This design was run with a modified .lib file in place of the original IHP SG13G2 PDK's. Gate delays, capacitances and power were changed (see the excerpt below), so these are not the results of the original IHP SG13G2. The PDK's .lef, .gds and wire RC files are unchanged.

==> src/rtl/sawtooth_period_meter_pkg.sv <==
// Shared definitions for the sawtooth period meter.
//   - DefaultPeriodWidth : default width of the period counter / output
//   - meter_state_e      : lock FSM state encoding (Sync=0, First=1, Measure=2, Locked=3)
package sawtooth_period_meter_pkg;

    localparam int unsigned DefaultPeriodWidth = 16;
    localparam int unsigned SampleWidth        = 8;

    typedef enum logic [1:0] {
        StSync    = 2'd0,
        StFirst   = 2'd1,
        StMeasure = 2'd2,
        StLocked  = 2'd3
    } meter_state_e;

endpackage

==> src/rtl/sawtooth_wrap_detect.sv <==
// Wrap detector for an 8-bit sawtooth sample stream.
// Ports:
//   clk       : rising-edge clock
//   reset     : synchronous active-high reset
//   sample_in : current sample, valid every clock
//   wrap      : combinational, high when sample_in < previous sample (strict, unsigned)
//   step      : registered last non-wrap increment (sample_in - previous), modulo 256
module sawtooth_wrap_detect
    import sawtooth_period_meter_pkg::*;
(
    input  logic                   clk,
    input  logic                   reset,
    input  logic [SampleWidth-1:0] sample_in,
    output logic                   wrap,
    output logic [SampleWidth-1:0] step
);

    logic [SampleWidth-1:0] prev_q;
    logic [SampleWidth-1:0] step_q, step_d;

    // Equal samples are a flat segment, not a wrap.
    assign wrap = (sample_in < prev_q);

    always_comb begin
        step_d = step_q;
        if (!wrap) begin
            step_d = sample_in - prev_q;
        end
    end

    always_ff @(posedge clk) begin
        if (reset) begin
            prev_q <= '0;
            step_q <= '0;
        end else begin
            prev_q <= sample_in;
            step_q <= step_d;
        end
    end

    assign step = step_q;

endmodule

==> src/rtl/sawtooth_period_meter.sv <==
// Sawtooth period meter: measures wrap-to-wrap period and per-clock step of a
// sawtooth stream and reports lock once consecutive periods agree within TOL.
// Ports:
//   clk          : rising-edge clock
//   reset        : synchronous active-high reset
//   sample_in    : 8-bit unsigned sawtooth sample, one per clock
//   period       : last measured period in clocks
//   period_valid : one-cycle pulse when period updates
//   step         : last non-wrap increment, modulo 256
//   locked       : high while the FSM is in the locked state
module sawtooth_period_meter
    import sawtooth_period_meter_pkg::*;
#(
    parameter int unsigned PERIOD_WIDTH = DefaultPeriodWidth,
    parameter int unsigned TOL          = 1
) (
    input  logic                    clk,
    input  logic                    reset,
    input  logic [SampleWidth-1:0]  sample_in,
    output logic [PERIOD_WIDTH-1:0] period,
    output logic                    period_valid,
    output logic [SampleWidth-1:0]  step,
    output logic                    locked
);

    localparam logic [PERIOD_WIDTH-1:0] CntMax = '1;
    localparam logic [PERIOD_WIDTH-1:0] CntOne = PERIOD_WIDTH'(1);
    localparam logic [PERIOD_WIDTH:0]   TolW   = (PERIOD_WIDTH + 1)'(TOL);

    logic wrap;

    meter_state_e            state_q, state_d;
    logic [PERIOD_WIDTH-1:0] cnt_q, cnt_d;
    logic [PERIOD_WIDTH-1:0] period_q, period_d;
    logic                    period_valid_q, period_valid_d;

    logic                    cnt_sat;
    logic [PERIOD_WIDTH-1:0] meas;
    logic signed [PERIOD_WIDTH:0] diff;
    logic [PERIOD_WIDTH:0]   abs_diff;
    logic                    match;

    sawtooth_wrap_detect u_wrap_detect (
        .clk       (clk),
        .reset     (reset),
        .sample_in (sample_in),
        .wrap      (wrap),
        .step      (step)
    );

    assign cnt_sat = (cnt_q == CntMax);

    // A wrap on a saturated count still reports, clamped to all-ones.
    assign meas = cnt_sat ? CntMax : (cnt_q + CntOne);

    // One extra bit so the subtraction of two unsigned periods cannot wrap.
    assign diff     = $signed({1'b0, meas}) - $signed({1'b0, period_q});
    assign abs_diff = diff[PERIOD_WIDTH] ? $unsigned(-diff) : $unsigned(diff);
    assign match    = (abs_diff <= TolW);

    always_comb begin
        cnt_d = cnt_q;
        if (wrap) begin
            cnt_d = '0;
        end else if (!cnt_sat) begin
            cnt_d = cnt_q + CntOne;
        end
    end

    always_comb begin
        state_d        = state_q;
        period_d       = period_q;
        period_valid_d = 1'b0;
        if (wrap) begin
            unique case (state_q)
                StSync: begin
                    state_d = StFirst;
                end
                StFirst: begin
                    period_d       = meas;
                    period_valid_d = 1'b1;
                    state_d        = StMeasure;
                end
                StMeasure: begin
                    period_d       = meas;
                    period_valid_d = 1'b1;
                    if (match) begin
                        state_d = StLocked;
                    end
                end
                StLocked: begin
                    period_d       = meas;
                    period_valid_d = 1'b1;
                    if (!match) begin
                        state_d = StMeasure;
                    end
                end
                default: begin
                    state_d = StSync;
                end
            endcase
        end else if (cnt_sat && (state_q != StSync)) begin
            // Timeout: no wrap for a full counter span. Period holds, no pulse.
            state_d = StSync;
        end
    end

    always_ff @(posedge clk) begin
        if (reset) begin
            state_q        <= StSync;
            cnt_q          <= '0;
            period_q       <= '0;
            period_valid_q <= 1'b0;
        end else begin
            state_q        <= state_d;
            cnt_q          <= cnt_d;
            period_q       <= period_d;
            period_valid_q <= period_valid_d;
        end
    end

    assign period       = period_q;
    assign period_valid = period_valid_q;
    assign locked       = (state_q == StLocked);

endmodule

==> config.mk <==
export PLATFORM = ihp-sg13g2
export DESIGN_NAME = sawtooth_period_meter
export DESIGN_NICKNAME = d
export VERILOG_FILES = /design/src/rtl/sawtooth_period_meter_pkg.sv /design/src/rtl/sawtooth_wrap_detect.sv /design/src/rtl/sawtooth_period_meter.sv
export SDC_FILE = /design/constraint.sdc
export NUM_CORES = 1
export LEC_CHECK = 0
export ABC_AREA = 1
export BUFFER_PORTS_ARGS = -buffer_cell sg13g2_buf_2
export CELL_PAD_IN_SITES_DETAIL_PLACEMENT = 1
export CELL_PAD_IN_SITES_GLOBAL_PLACEMENT = 2
export CORE_UTILIZATION = 41
export DETAILED_ROUTE_END_ITERATION = 6
export LIB_FILES = /design/modified/sg13g2_stdcell_typ_1p20V_25C.lib
export PLACE_DENSITY = 0.94
export SKIP_LAST_GASP = 1
export SYNTH_ARGS = -nofsm -noshare
export SYNTH_HDL_FRONTEND = slang
export SYNTH_SLANG_ARGS = --single-unit
export TNS_END_PERCENT = 30
==> constraint.sdc <==
create_clock -name clk -period 4.8 [get_ports clk]
set_clock_uncertainty 0.2 [all_clocks]
set_input_delay 0.48 -clock clk [delete_from_list [all_inputs] [get_ports clk]]
set_output_delay 0.48 -clock clk [all_outputs]
set_load 0.01 [all_outputs]
==> ihp-sg13g2_excerpts/config.mk <==
# Excerpt of ihp-sg13g2/config.mk
# The design's config.mk overrides what is set with ?=.
export DONT_USE_CELLS += \
sg13g2_lgcp_1 \
sg13g2_sighold \
sg13g2_slgcp_1 \
sg13g2_dfrbp_2
export MIN_ROUTING_LAYER    ?= Metal2
export MAX_ROUTING_LAYER    ?= Metal5
==> ihp-sg13g2_excerpts/tech.lef <==
# Excerpt of ihp-sg13g2/lef/sg13g2_tech.lef
LAYER Metal2
  TYPE ROUTING ;
  DIRECTION VERTICAL ;
  PITCH 0.48 ;
  WIDTH 0.20 ;
END Metal2
LAYER Metal3
  TYPE ROUTING ;
  DIRECTION HORIZONTAL ;
  PITCH 0.42 ;
  WIDTH 0.20 ;
END Metal3
LAYER Metal4
  TYPE ROUTING ;
  DIRECTION VERTICAL ;
  PITCH 0.48 ;
  WIDTH 0.20 ;
END Metal4
LAYER Metal5
  TYPE ROUTING ;
  DIRECTION HORIZONTAL ;
  PITCH 0.42 ;
  WIDTH 0.20 ;
END Metal5
# Excerpt of ihp-sg13g2/lef/sg13g2_stdcell.lef
SITE CoreSite
  CLASS CORE ;
  SIZE 0.48 BY 3.78 ;
END CoreSite
==> ihp-sg13g2_excerpts/setRC.tcl <==
# Excerpt of ihp-sg13g2/setRC.tcl
# Resistance in kohm and capacitance in pF, per um of wire. Final timing uses extracted values instead.
set_layer_rc -layer Metal2 -resistance 2.53519E-03 -capacitance 1.69121E-04
set_layer_rc -layer Metal3 -resistance 1.54329E-03 -capacitance 1.82832E-04
set_layer_rc -layer Metal4 -resistance 6.31424E-04 -capacitance 1.66454E-04
set_layer_rc -layer Metal5 -resistance 6.84051E-04 -capacitance 8.57431E-05
set_wire_rc -signal -resistance 2.07259E-03 -capacitance 1.73072E-04
set_wire_rc -clock -resistance 2.48603E-03 -capacitance 1.44812E-04
==> ihp-sg13g2_excerpts/modified/cells.lib <==
/* Modified .lib (not the original IHP SG13G2 values) */
/* Excerpt of the modified library that the flow read. It holds, for a selection of cell families,
   the type with the most total area after synthesis of run 1. Some cells of the worst setup path
   after layout of run 1 are included. Some of that path's arcs have their delay table, with only
   the index points near the path's slews and loads. Further tables are examples, with their first
   few index points only. Other cells, attributes and tables are omitted. */
/* /design/modified/sg13g2_stdcell_typ_1p20V_25C.lib (modified) */
library (sg13g2_stdcell_typ_1p20V_25C) {
  delay_model : table_lookup;
  capacitive_load_unit (1,pf);
  leakage_power_unit : "1pW";
  time_unit : "1ns";
  voltage_unit : "1V";
  nom_voltage : 1.2;
  power_lut_template (POWER_7x7ds1) {
    variable_1 : input_transition_time;
    variable_2 : total_output_net_capacitance;
  }
  lu_table_template (TIMING_DELAY_7x7ds1) {
    variable_1 : input_net_transition;
    variable_2 : total_output_net_capacitance;
  }
  power_lut_template (passive_POWER_7x1ds1) {
    variable_1 : input_transition_time;
  }
  cell (sg13g2_a21oi_1) {
    area : 9.072;
    cell_leakage_power : 68.6862;
    pin (Y) {
      direction : "output";
      function : "!((A1*A2)+B1)";
      timing () {
        related_pin : "A1";
        timing_sense : negative_unate;
        timing_type : combinational;
        cell_rise (TIMING_DELAY_7x7ds1) {
          index_1 ("0.0186, 0.0966, 0.174");
          index_2 ("0.001, 0.0234, 0.039");
          values ( \
            "0.0328371, 0.125092, 0.188115", \
            "0.0508535, 0.147813, 0.211133", \
            "0.0607156, 0.166916, 0.231042" \
          );
        }
      }
    }
    pin (A1) {
      direction : "input";
      capacitance : 0.00424963;
    }
    pin (A2) {
      direction : "input";
      capacitance : 0.00429978;
    }
    pin (B1) {
      direction : "input";
      capacitance : 0.00405839;
    }
  }
  cell (sg13g2_and2_1) {
    area : 9.072;
    cell_leakage_power : 72.9333;
    pin (X) {
      direction : "output";
      function : "(A*B)";
      timing () {
        related_pin : "A";
        timing_sense : positive_unate;
        timing_type : combinational;
        cell_rise (TIMING_DELAY_7x7ds1) {
          index_1 ("0.0186, 0.0966");
          index_2 ("0.001, 0.0234, 0.039");
          values ( \
            "0.0424304, 0.0864525, 0.114422", \
            "0.0630318, 0.107677, 0.135598" \
          );
        }
      }
    }
    pin (A) {
      direction : "input";
      capacitance : 0.00289852;
    }
    pin (B) {
      direction : "input";
      capacitance : 0.00289118;
    }
  }
  cell (sg13g2_buf_1) {
    area : 7.2576;
    cell_leakage_power : 57.3648;
    pin (X) {
      direction : "output";
      function : "A";
      timing () {
        related_pin : "A";
        timing_sense : positive_unate;
        timing_type : combinational;
        cell_rise (TIMING_DELAY_7x7ds1) {
          index_1 ("0.0966, 0.174, 0.3294");
          index_2 ("0.0234, 0.039");
          values ( \
            "0.129828, 0.167801", \
            "0.148578, 0.186478", \
            "0.176352, 0.214182" \
          );
        }
      }
    }
    pin (A) {
      direction : "input";
      capacitance : 0.00235393;
    }
  }
  cell (sg13g2_dfrbpq_1) {
    area : 48.9888;
    cell_leakage_power : 342.046;
    pin (Q) {
      direction : "output";
      function : "IQ";
      timing () {
        related_pin : "CLK";
        timing_sense : non_unate;
        timing_type : rising_edge;
        cell_rise (TIMING_DELAY_7x7ds1) {
          index_1 ("0.0186, 0.0966");
          index_2 ("0.001, 0.0234");
          values ( \
            "0.106292, 0.150658", \
            "0.13184, 0.176597" \
          );
        }
      }
    }
    pin (CLK) {
      direction : "input";
      capacitance : 0.00387755;
      internal_power () {
        rise_power (passive_POWER_7x1ds1) {
          index_1 ("0.0186, 0.0966, 0.174");
          values ( \
            "0.0125934, 0.012153, 0.0121831" \
          );
        }
      }
    }
    pin (D) {
      direction : "input";
      capacitance : 0.00198747;
    }
    pin (RESET_B) {
      direction : "input";
      capacitance : 0.00712132;
    }
    ff (IQ,IQN) {
      clear : "RESET_B'";
      clocked_on : "CLK";
      next_state : "D";
    }
  }
  cell (sg13g2_inv_1) {
    area : 5.4432;
    cell_leakage_power : 39.062;
    pin (Y) {
      direction : "output";
      function : "!(A)";
      timing () {
        related_pin : "A";
        timing_sense : negative_unate;
        timing_type : combinational;
        cell_rise (TIMING_DELAY_7x7ds1) {
          index_1 ("0.0186, 0.0966");
          index_2 ("0.001, 0.0234");
          values ( \
            "0.0119275, 0.0492402", \
            "0.0231034, 0.0738798" \
          );
        }
      }
    }
    pin (A) {
      direction : "input";
      capacitance : 0.00266673;
    }
  }
  cell (sg13g2_nand2_1) {
    area : 7.2576;
    cell_leakage_power : 35.7481;
    pin (Y) {
      direction : "output";
      function : "!(A*B)";
    }
    pin (A) {
      direction : "input";
      capacitance : 0.00297251;
    }
    pin (B) {
      direction : "input";
      capacitance : 0.00306746;
    }
  }
  cell (sg13g2_nand3_1) {
    area : 9.072;
    pin (Y) {
      direction : "output";
      function : "!(A*B*C)";
      timing () {
        related_pin : "A";
        timing_sense : negative_unate;
        timing_type : combinational;
        cell_fall (TIMING_DELAY_7x7ds1) {
          index_1 ("0.0966, 0.174");
          index_2 ("0.001, 0.0234, 0.039");
          values ( \
            "0.0555365, 0.173665, 0.248539", \
            "0.0685066, 0.201863, 0.278219" \
          );
        }
      }
    }
    pin (A) {
      direction : "input";
      capacitance : 0.00296616;
    }
    pin (B) {
      direction : "input";
      capacitance : 0.00309977;
    }
    pin (C) {
      direction : "input";
      capacitance : 0.00306855;
    }
  }
  cell (sg13g2_nor2_1) {
    area : 7.2576;
    cell_leakage_power : 48.0956;
    pin (Y) {
      direction : "output";
      function : "!(A+B)";
      internal_power () {
        related_pin : "B";
        rise_power (POWER_7x7ds1) {
          index_1 ("0.0186, 0.0966, 0.174");
          index_2 ("0.001, 0.0234");
          values ( \
            "0.00197527, 0.00234472", \
            "0.0019015, 0.00212074", \
            "0.00203776, 0.00210118" \
          );
        }
      }
    }
    pin (A) {
      direction : "input";
      capacitance : 0.00282783;
    }
    pin (B) {
      direction : "input";
      capacitance : 0.00271473;
    }
  }
  cell (sg13g2_nor2b_1) {
    area : 9.072;
    pin (Y) {
      direction : "output";
      function : "!(A+!B_N)";
      timing () {
        related_pin : "A";
        timing_sense : negative_unate;
        timing_type : combinational;
        cell_fall (TIMING_DELAY_7x7ds1) {
          index_1 ("0.0966, 0.174, 0.3294");
          index_2 ("0.001, 0.0234");
          values ( \
            "0.0297246, 0.0826537", \
            "0.0375921, 0.106363", \
            "0.0474439, 0.141829" \
          );
        }
      }
    }
    pin (A) {
      direction : "input";
      capacitance : 0.00271884;
    }
    pin (B_N) {
      direction : "input";
      capacitance : 0.00210731;
    }
  }
  cell (sg13g2_o21ai_1) {
    area : 9.072;
    cell_leakage_power : 70.9184;
    pin (Y) {
      direction : "output";
      function : "!((A1+A2)*B1)";
      timing () {
        related_pin : "A1";
        timing_sense : negative_unate;
        timing_type : combinational;
        cell_rise (TIMING_DELAY_7x7ds1) {
          index_1 ("0.0186, 0.0966, 0.174");
          index_2 ("0.001, 0.0234");
          values ( \
            "0.0594889, 0.199028", \
            "0.08486, 0.227868", \
            "0.101357, 0.252551" \
          );
        }
      }
    }
    pin (A1) {
      direction : "input";
      capacitance : 0.00384357;
    }
    pin (A2) {
      direction : "input";
      capacitance : 0.00380828;
    }
    pin (B1) {
      direction : "input";
      capacitance : 0.00365898;
    }
  }
  cell (sg13g2_tiehi) {
    area : 7.2576;
    cell_leakage_power : 29.6137;
    pin (L_HI) {
      direction : "output";
      function : "1";
    }
  }
  cell (sg13g2_xnor2_1) {
    area : 14.5152;
    cell_leakage_power : 85.6975;
    pin (Y) {
      direction : "output";
      function : "!(A^B)";
      timing () {
        related_pin : "B";
        timing_sense : non_unate;
        timing_type : combinational;
        cell_rise (TIMING_DELAY_7x7ds1) {
          index_1 ("0.0186, 0.0966");
          index_2 ("0.001, 0.0234, 0.039");
          values ( \
            "0.025927, 0.0991155, 0.148628", \
            "0.0414915, 0.118923, 0.168595" \
          );
        }
      }
      internal_power () {
        related_pin : "B";
        rise_power (POWER_7x7ds1) {
          index_1 ("0.0186, 0.0966");
          index_2 ("0.001, 0.0234");
          values ( \
            "0.00540917, 0.00538669", \
            "0.00517988, 0.00528708" \
          );
        }
      }
    }
    pin (A) {
      direction : "input";
      capacitance : 0.0075332;
    }
    pin (B) {
      direction : "input";
      capacitance : 0.00681834;
    }
  }
}
# results with the modified .lib
== Use of the excerpt's cells after synthesis of run 1 ==
{| class="wikitable"
|+ Cells by type
! cell !! number !! area of all instances (sq um)
|-
| dfrbpq_1 || 51 || 2498.4
|-
| nor2_1 || 126 || 914.5
|-
| xnor2_1 || 33 || 479.0
|-
| inv_1 || 59 || 321.1
|-
| a21oi_1 || 26 || 235.9
|-
| nand2_1 || 30 || 217.7
|-
| nor2b_1 || 22 || 199.6
|-
| o21ai_1 || 7 || 63.5
|-
| buf_1 || 8 || 58.1
|-
| nand3_1 || 5 || 45.4
|-
| and2_1 || 1 || 9.1
|-
| tiehi || 1 || 7.3
|-
| types not in the excerpt (12) || 93 || 1181.1
|-
| total || 462 || 6230.6
|}

== Cell delays on the worst setup path of the routed design of run 1 ==
With extracted wires. A load is pins plus wire; the timer also models wire resistance, so a delay can differ from the table's value at that load.

* Path type: register to register
* Clock arrival at the launching flip-flop: 0.2052 ns

{| class="wikitable"
|+ Arc by arc
! cell !! arc !! edges !! input wire delay (ns) !! input transition (ns) !! fanout !! load capacitance (pF) !! cell delay (ns) !! output arrival (ns)
|-
| dfrbpq_1 || CLK to Q || rise to rise || 0.0000 || 0.0583 || 3 || 0.0183 || 0.1537 || 0.3589
|-
| nand2_2 || A to Y || rise to fall || 0.0001 || 0.0558 || 3 || 0.0145 || 0.0562 || 0.4152
|-
| nor3_2 || C to Y || fall to rise || 0.0002 || 0.0470 || 3 || 0.0182 || 0.0919 || 0.5073
|-
| nand3_1 || A to Y || rise to fall || 0.0001 || 0.1005 || 4 || 0.0239 || 0.1772 || 0.6846
|-
| nor3_2 || C to Y || fall to rise || 0.0002 || 0.1717 || 3 || 0.0185 || 0.1180 || 0.8027
|-
| nand3_1 || A to Y || rise to fall || 0.0002 || 0.1117 || 4 || 0.0225 || 0.1742 || 0.9771
|-
| nor3_2 || C to Y || fall to rise || 0.0001 || 0.1680 || 3 || 0.0175 || 0.1138 || 1.0911
|-
| nand3_1 || A to Y || rise to fall || 0.0001 || 0.1075 || 4 || 0.0192 || 0.1549 || 1.2460
|-
| nor3_2 || C to Y || fall to rise || 0.0002 || 0.1469 || 8 || 0.0521 || 0.2244 || 1.4706
|-
| buf_1 || A to X || rise to rise || 0.0008 || 0.2423 || 7 || 0.0314 || 0.1802 || 1.6516
|-
| nor2_1 || B to Y || rise to fall || 0.0002 || 0.1172 || 4 || 0.0244 || 0.0905 || 1.7424
|-
| nor2_1 || B to Y || fall to rise || 0.0004 || 0.0662 || 2 || 0.0098 || 0.0722 || 1.8149
|-
| [13 not listed] || n/a || n/a || n/a || n/a || n/a || n/a || n/a || n/a
|-
| buf_1 || A to X || rise to rise || 0.0004 || 0.1058 || 8 || 0.0293 || 0.1463 || 2.5564
|-
| nor2b_1 || A to Y || rise to fall || 0.0003 || 0.1093 || 1 || 0.0081 || 0.0486 || 2.6052
|-
| xnor2_1 || B to Y || fall to rise || 0.0001 || 0.0328 || 1 || 0.0045 || 0.0403 || 2.6456
|-
| nand2_1 || A to Y || rise to fall || 0.0000 || 0.0397 || 1 || 0.0037 || 0.0386 || 2.6843
|-
| nor2_1 || A to Y || fall to rise || 0.0000 || 0.0291 || 1 || 0.0044 || 0.0449 || 2.7292
|-
| nand2_1 || A to Y || rise to fall || 0.0000 || 0.0370 || 2 || 0.0094 || 0.0579 || 2.7872
|-
| nor2_1 || A to Y || fall to rise || 0.0000 || 0.0530 || 1 || 0.0037 || 0.0474 || 2.8347
|-
| nor2_1 || B to Y || rise to fall || 0.0000 || 0.0353 || 2 || 0.0098 || 0.0338 || 2.8685
|-
| nand2b_1 || A_N to Y || fall to fall || 0.0000 || 0.0294 || 1 || 0.0086 || 0.0796 || 2.9481
|-
| nand2_1 || A to Y || fall to rise || 0.0001 || 0.0504 || 1 || 0.0029 || 0.0299 || 2.9782
|-
| nor2b_1 || B_N to Y || rise to rise || 0.0000 || 0.0225 || 1 || 0.0059 || 0.0705 || 3.0487
|-
| nor2b_2 || A to Y || rise to fall || 0.0000 || 0.0447 || 1 || 0.0037 || 0.0209 || 3.0696
|}

* Arrival: 3.0697 ns
* Data required time: 4.7272 ns
* Path slack: 1.6575 ns

# results with the modified .lib
==> results of run 1 <==
[sequential cells by signal (all words and copies together) (netlist names)]
register and cells:
cnt_q 16, period 16, u_wrap_detect.prev_q 8, u_wrap_detect.step 8, state_q 2, period_valid 1
[power groups by stage]
stage / combinational, uW / clock (uW) / sequential, uW
2_1_floorplan: 211 / 0 / 703
3_3_place_gp: 251 / 0 / 702
3_5_place_dp: 259 / 0 / 703
4_1_cts: 259 / 231 / 692
5_1_grt: 294 / 246 / 693
6_report: 256 / 221 / 692
[synth_stat cells]
library cell	count	area share, %
nor3_2	12	3.1
a22oi_1	1	0.17
buf_1	8	0.93
nand2_2	5	0.87
nor2_1	126	15
xnor2_1	33	7.7
nor2b_1	22	3.2
a21oi_1	26	3.8
nand2b_1	5	0.73
buf_8	2	0.76
xor2_1	17	4.0
nor2b_2	24	4.9
nand2_1	30	3.5
dfrbpq_1	51	40
o21ai_1	7	1.0
nor2_2	3	0.52
nor3_1	17	2.5
tiehi	1	0.12
buf_2	1	0.15
and2_1	1	0.15
nand3_1	5	0.73
inv_1	59	5.2
a21o_1	4	0.82
a21oi_2	2	0.47
[per-stage QoR]
stage	hold slack, ns	total power (uW)	cell area (um2)
floorplan	-0.00204	914	6590
global placement	0.000193	952	6890
detailed placement	0.00598	961	6890
CTS	0.0162	1180	7090
global route	0.0260	1230	7090
finish	0.0116	1170	7090
[critical path: cells and delay by family, from the launching register on]
family                    cells  cell delay [ns]
and+or+nand+nor              30             2.16
buffers and inverters         4             0.39
DFF                           1             0.15
AOI/OAI and AO/OA             1             0.09
xor gates and xnor gates      1             0.04
[kinds of logic (layout without fill, tap and decap cells)]
family,after synthesis,in the layout,synth area share (%)
AND/OR/NAND/NOR,250,250,34.9
XOR/XNOR,50,50,11.6
other,1,51,0.116
AO/OA/AOI/OAI,40,40,6.26
flip-flops,51,51,40.1
buffers and inverters,70,121,6.99
[per-layer routing]
metal | vias up | global-route usage, % | routed length, um
Metal5 | - | 0 | 0
Metal4 | 0 | 0 | 86
Metal3 | 20 | 9.85 | 4640
Metal2 | 1209 | 17.3 | 6510
Metal1 | 1595 | - | -
[how the worst min path moves through the flow]
stage	start	end	slack, ns	cells after the start
2_1_floorplan	state_q[1]	state_q[1]	-0.002	2
3_3_place_gp	u_wrap_detect.step[4]	u_wrap_detect.step[4]	0.0002	2
3_5_place_dp	u_wrap_detect.step[1]	u_wrap_detect.step[1]	0.006	2
4_1_cts	u_wrap_detect.step[1]	u_wrap_detect.step[1]	0.02	2
5_1_grt	u_wrap_detect.step[1]	u_wrap_detect.step[1]	0.03	2
6_report	u_wrap_detect.step[1]	u_wrap_detect.step[1]	0.01	2
[final cells by class]
cell class / instances / area (um2)
Tie cell: 51 / 370
Timing Repair Buffer: 48 / 412
Fill cell: 1113 / 7770
Multi-Input combinational cell: 340 / 3290
Sequential cell: 51 / 2500
Clock buffer: 14 / 203
Inverter: 59 / 321
==> results.json, run 1 <==
{
  "outcome": "complete, no violations",
  "critical_path.startpoint": "cnt_q[0]",
  "ys_seq_area_share_pct": 40.1,
  "hp-class": "flip-flop to flip-flop",
  "r2r_end": "state_q[0]",
  "io_buffers": 35,
  "die_h_um": 158,
  "drtIter0Drc": 100,
  "yosys.cell_types.count": 24,
  "worstPathRequired_ns": 4.73,
  "wl_per_cell_um": 20.0,
  "p_seq_share_pct": 59.2,
  "fin_util_pct": 47.7,
  "grt_max_degree": 9,
  "drive_gt1_share_pct": 16.9,
  "grt_overflow": 0,
  "post-cts-setup-buffers": 0,
  "finalSetupViolations": 0,
  "dr.pass1.iters": 4,
  "final_cell_mix": "nor2_1, inv_1, dfrbpq_1, tiehi, buf_2",
  "synth_seq_cells": 51,
  "dpl.hpwl_um": 9540,
  "reg2reg_depth": 36,
  "routed_wirelength_um": 11200,
  "cts_root_buf": "buf_4",
  "grt_pass1_vias": 3146,
  "worstPathArrival_ns": 3.07,
  "pwr-share-comb_pct": 21.9,
  "cts_buffers": 9,
  "design.die.area_um2": 25100,
  "slowest_stage": "nor3_2",
  "max-slew-margin-rel_pct": 90.3,
  "nWellTaps": 0,
  "clk_latency_ns": 0.21,
  "num_rows": 32,
  "final_max_slew_viol_count": 0,
  "cts_resized": 0,
  "p_clk_share_pct": 18.9,
  "slowest_delay_ns": 0.22,
  "clock_path_buffers": 2,
  "antenna_found_initial": 0,
  "htreeDepth": 3,
  "setup.worst_path.start_class": "flip-flop",
  "syn_inst": 462,
  "rsz0062_at_grt": "false",
  "drv_fanout": 0,
  "switching_share_pct": 24.7,
  "layoutNonFillerInstCount": 563,
  "gr-usage-all-layers_pct": 6.57,
  "post-route-period-util_pct": 65.5,
  "drc": 0,
  "leakagePower_uw": 0.238,
  "end_kind": "flip-flop",
  "ios": 36,
  "area_growth_pct": 13.9,
  "r2r-start": "cnt_q[0]",
  "maxCapViolCount": 0,
  "p_int_uw": 880,
  "avgSynthCellArea_um2": 13.5,
  "core_region_area_um2": 14900,
  "hold_viol": 0,
  "worst_slew_pin_slew_ns": 0.242,
  "yosysWarnings": 1,
  "crit_path_end": "state_q[0]",
  "crit_path_max_fanout": 8,
  "gp_routability_congestion": 0.472,
  "crit_path_frequent_cell": "nor2b_2",
  "power_density_nw_per_um2": 165,
  "final_common_cell": "nor2_1",
  "start_util_pct": 41.9,
  "fin_crit_ns": 3.14,
  "clkTransAtPathRegs_ns": 0.06,
  "reg2reg_slack_ns": 1.66,
  "clkSinkCount": 51,
  "vias": 2824,
  "worst-setup-path-type": "flip-flop to flip-flop",
  "max_clock_freq_ghz": 0.318,
  "cts_hold_buf": 0,
  "fin_tns_setup_ns": 0,
  "dp.cells": 549,
  "cts_tree": "built",
  "via_per_inst": 5.02,
  "die_w_um": 158,
  "num_antenna_cells": 0,
  "pre_cts_ws_ns": 1.67,
  "grt_pass1_wl_um": 19100,
  "ant_nets": 0,
  "netlist_area_um2": 6230,
  "p_switching_uw": 289,
  "fin_nets": 570,
  "layout_setup_ws_ns": 1.66,
  "vdd_drop_max_uv": 1980
}
No activity file was read; power rests on OpenSTA's default activity.
==> run 2: changes to the inputs <==
CORE_UTILIZATION = 38   (was 41)
PLACE_DENSITY = 0.88   (was 0.94)
clock period = 3.1 ns   (was 4.8 ns; I/O delays follow)
# results with the modified .lib
==> results.json, run 2 (same netlist as run 1, synthesis figures left out) <==
{
  "vdd_drop_max_uv": 2330,
  "drc": 0,
  "fin_nets": 599,
  "power_density_nw_per_um2": 250,
  "routed_wirelength_um": 11500,
  "gr-usage-all-layers_pct": 6.09,
  "grt_max_degree": 9,
  "drtIter0Drc": 76,
  "cts_buffers": 9,
  "io_buffers": 35,
  "wl_per_cell_um": 19.5,
  "max_clock_freq_ghz": 0.345,
  "metal4_length_um": 73,
  "worst_slew_pin_slew_ns": 0.236,
  "r2r_end": "state_q[0]",
  "crit_path_frequent_cell": "nor2b_2",
  "die_h_um": 163,
  "fillerInstances": 1205,
  "hp-class": "flip-flop to flip-flop",
  "via_per_inst": 4.84,
  "clock_path_buffers": 2,
  "gp_routability_congestion": 0.474,
  "hold_viol": 0,
  "end_kind": "flip-flop",
  "design.die.area_um2": 26600,
  "drive_gt1_share_pct": 18.1,
  "drv_fanout": 0,
  "dr.pass1.iters": 4,
  "reg2reg_depth": 44,
  "power_uw": 1840,
  "final_max_slew_viol_count": 0,
  "clk_latency_ns": 0.21,
  "fin_crit_ns": 2.90,
  "crit_path_end": "state_q[0]",
  "maxCapViolCount": 0,
  "worstPathArrival_ns": 2.83,
  "dpl.hpwl_um": 9440,
  "nWellTaps": 0,
  "r2r-start": "cnt_q[1]",
  "post-route-period-util_pct": 93.5,
  "die_w_um": 163,
  "num_rows": 33,
  "finalSetupViolations": 0,
  "layout_setup_ws_ns": 0.200,
  "top_layer_used": "Metal4",
  "hold_path.startpoint": "u_wrap_detect.step[0]",
  "ios": 36,
  "vias": 2867,
  "area_growth_pct": 18.4,
  "worst-setup-path-type": "flip-flop to flip-flop",
  "clkTransAtPathRegs_ns": 0.05,
  "metal3_length_um": 4730,
  "cts_tree": "built",
  "fin_util_pct": 46.3,
  "htreeDepth": 3,
  "reg2reg_slack_ns": 0.20,
  "fin_tns_setup_ns": 0,
  "num_antenna_cells": 0,
  "metal2_length_um": 6740,
  "clkSinkCount": 51,
  "critical_path.startpoint": "cnt_q[1]",
  "final_cell_mix": "nor2_1, inv_1, tiehi",
  "fin_area_um2": 7380,
  "slowest_stage": "nand3_1",
  "ant_nets": 0,
  "leakagePower_uw": 0.262,
  "pre_cts_ws_ns": 0.0329,
  "grt_pass1_vias": 3090,
  "crit_path_max_fanout": 8,
  "start_util_pct": 39.1,
  "outcome": "complete, no violations",
  "whs_path_depth": 2,
  "worstPathRequired_ns": 3.03,
  "grt_overflow": 0,
  "setup.worst_path.start_class": "flip-flop",
  "grt_pass1_wl_um": 18700,
  "max-slew-margin-rel_pct": 90.6,
  "slowest_delay_ns": 0.18,
  "core_region_area_um2": 15900,
  "final_common_cell": "nor2_1",
  "antenna_found_initial": 0,
  "cts_root_buf": "buf_4",
  "dpl_cell_area_um2": 6910
}
==> run 2: changes by cell type in the layout (fill, tap and decap cells not counted), moves of 2 or more <==
cell	change
dfrbpq_1	-2
nand2_2	+2
buf_1	+24
buf_2	+2
nand2_1	-2
dfrbpq_2	+2
nor2_1	-3
dlygate4sd3_1	+2
nor2_2	+3
==> run 2: power breakdown <==
group	total, uW	switching [uW]	internal [uW]
Clock	341	183	158
Combinational	427	256	171
Sequential	1070	15.6	1060
Total	1840	455	1390
==> run 2: through the flow <==
stage               instances  hold WS, ns
floorplan                 512     -0.00204
detailed placement        551      0.00418
global placement          551     0.000563
finish                    592       0.0103
global route              592     0.000260
CTS                       565     0.000273
==> run 2: what timing repair did <==
| action | CTS | global route |
|---|---|---|
| hold buffers | 0 | 2 |
| hold endpoints to repair | 0 | 2 |
| setup endpoints to repair | 0 | 2 |
| setup buffers | 0 | 25 |
| resized for setup | 0 | 13 |
==> run 2: metal layers <==
metal	vias up	global-route usage, %
Metal1	1656	-
Metal3	15	9.29
Metal4	0	0
Metal2	1196	15.8
Metal5	-	0
==> run 2: how the worst min path moves through the flow <==
stage                                    endpoint  slack, ns
final                       u_wrap_detect.step[0]       0.01
after global placement      u_wrap_detect.step[3]     0.0006
after detailed placement    u_wrap_detect.step[0]      0.004
after CTS                 u_wrap_detect.prev_q[5]     0.0003
after floorplan                        state_q[1]     -0.002
after global routing      u_wrap_detect.prev_q[7]     0.0003
==> run 2: area by class of cell <==
class | instances | area (um2) | area share, %
tie | 51 | 370 | 5.02
multi-input combinational | 340 | 3320 | 45.0
inverter | 59 | 321 | 4.35
clock buffer | 14 | 203 | 2.76
timing repair buffer | 77 | 660 | 8.95
sequential | 51 | 2500 | 33.9
==> run 2: critical path: cells and delay by family (launching register included) <==
kind / cells / cell delay [ns]
simple gates: 38 / 2.12
flops: 1 / 0.14
compound gates: 1 / 0.04
buf+inv: 4 / 0.26
xor+xnor: 1 / 0.07
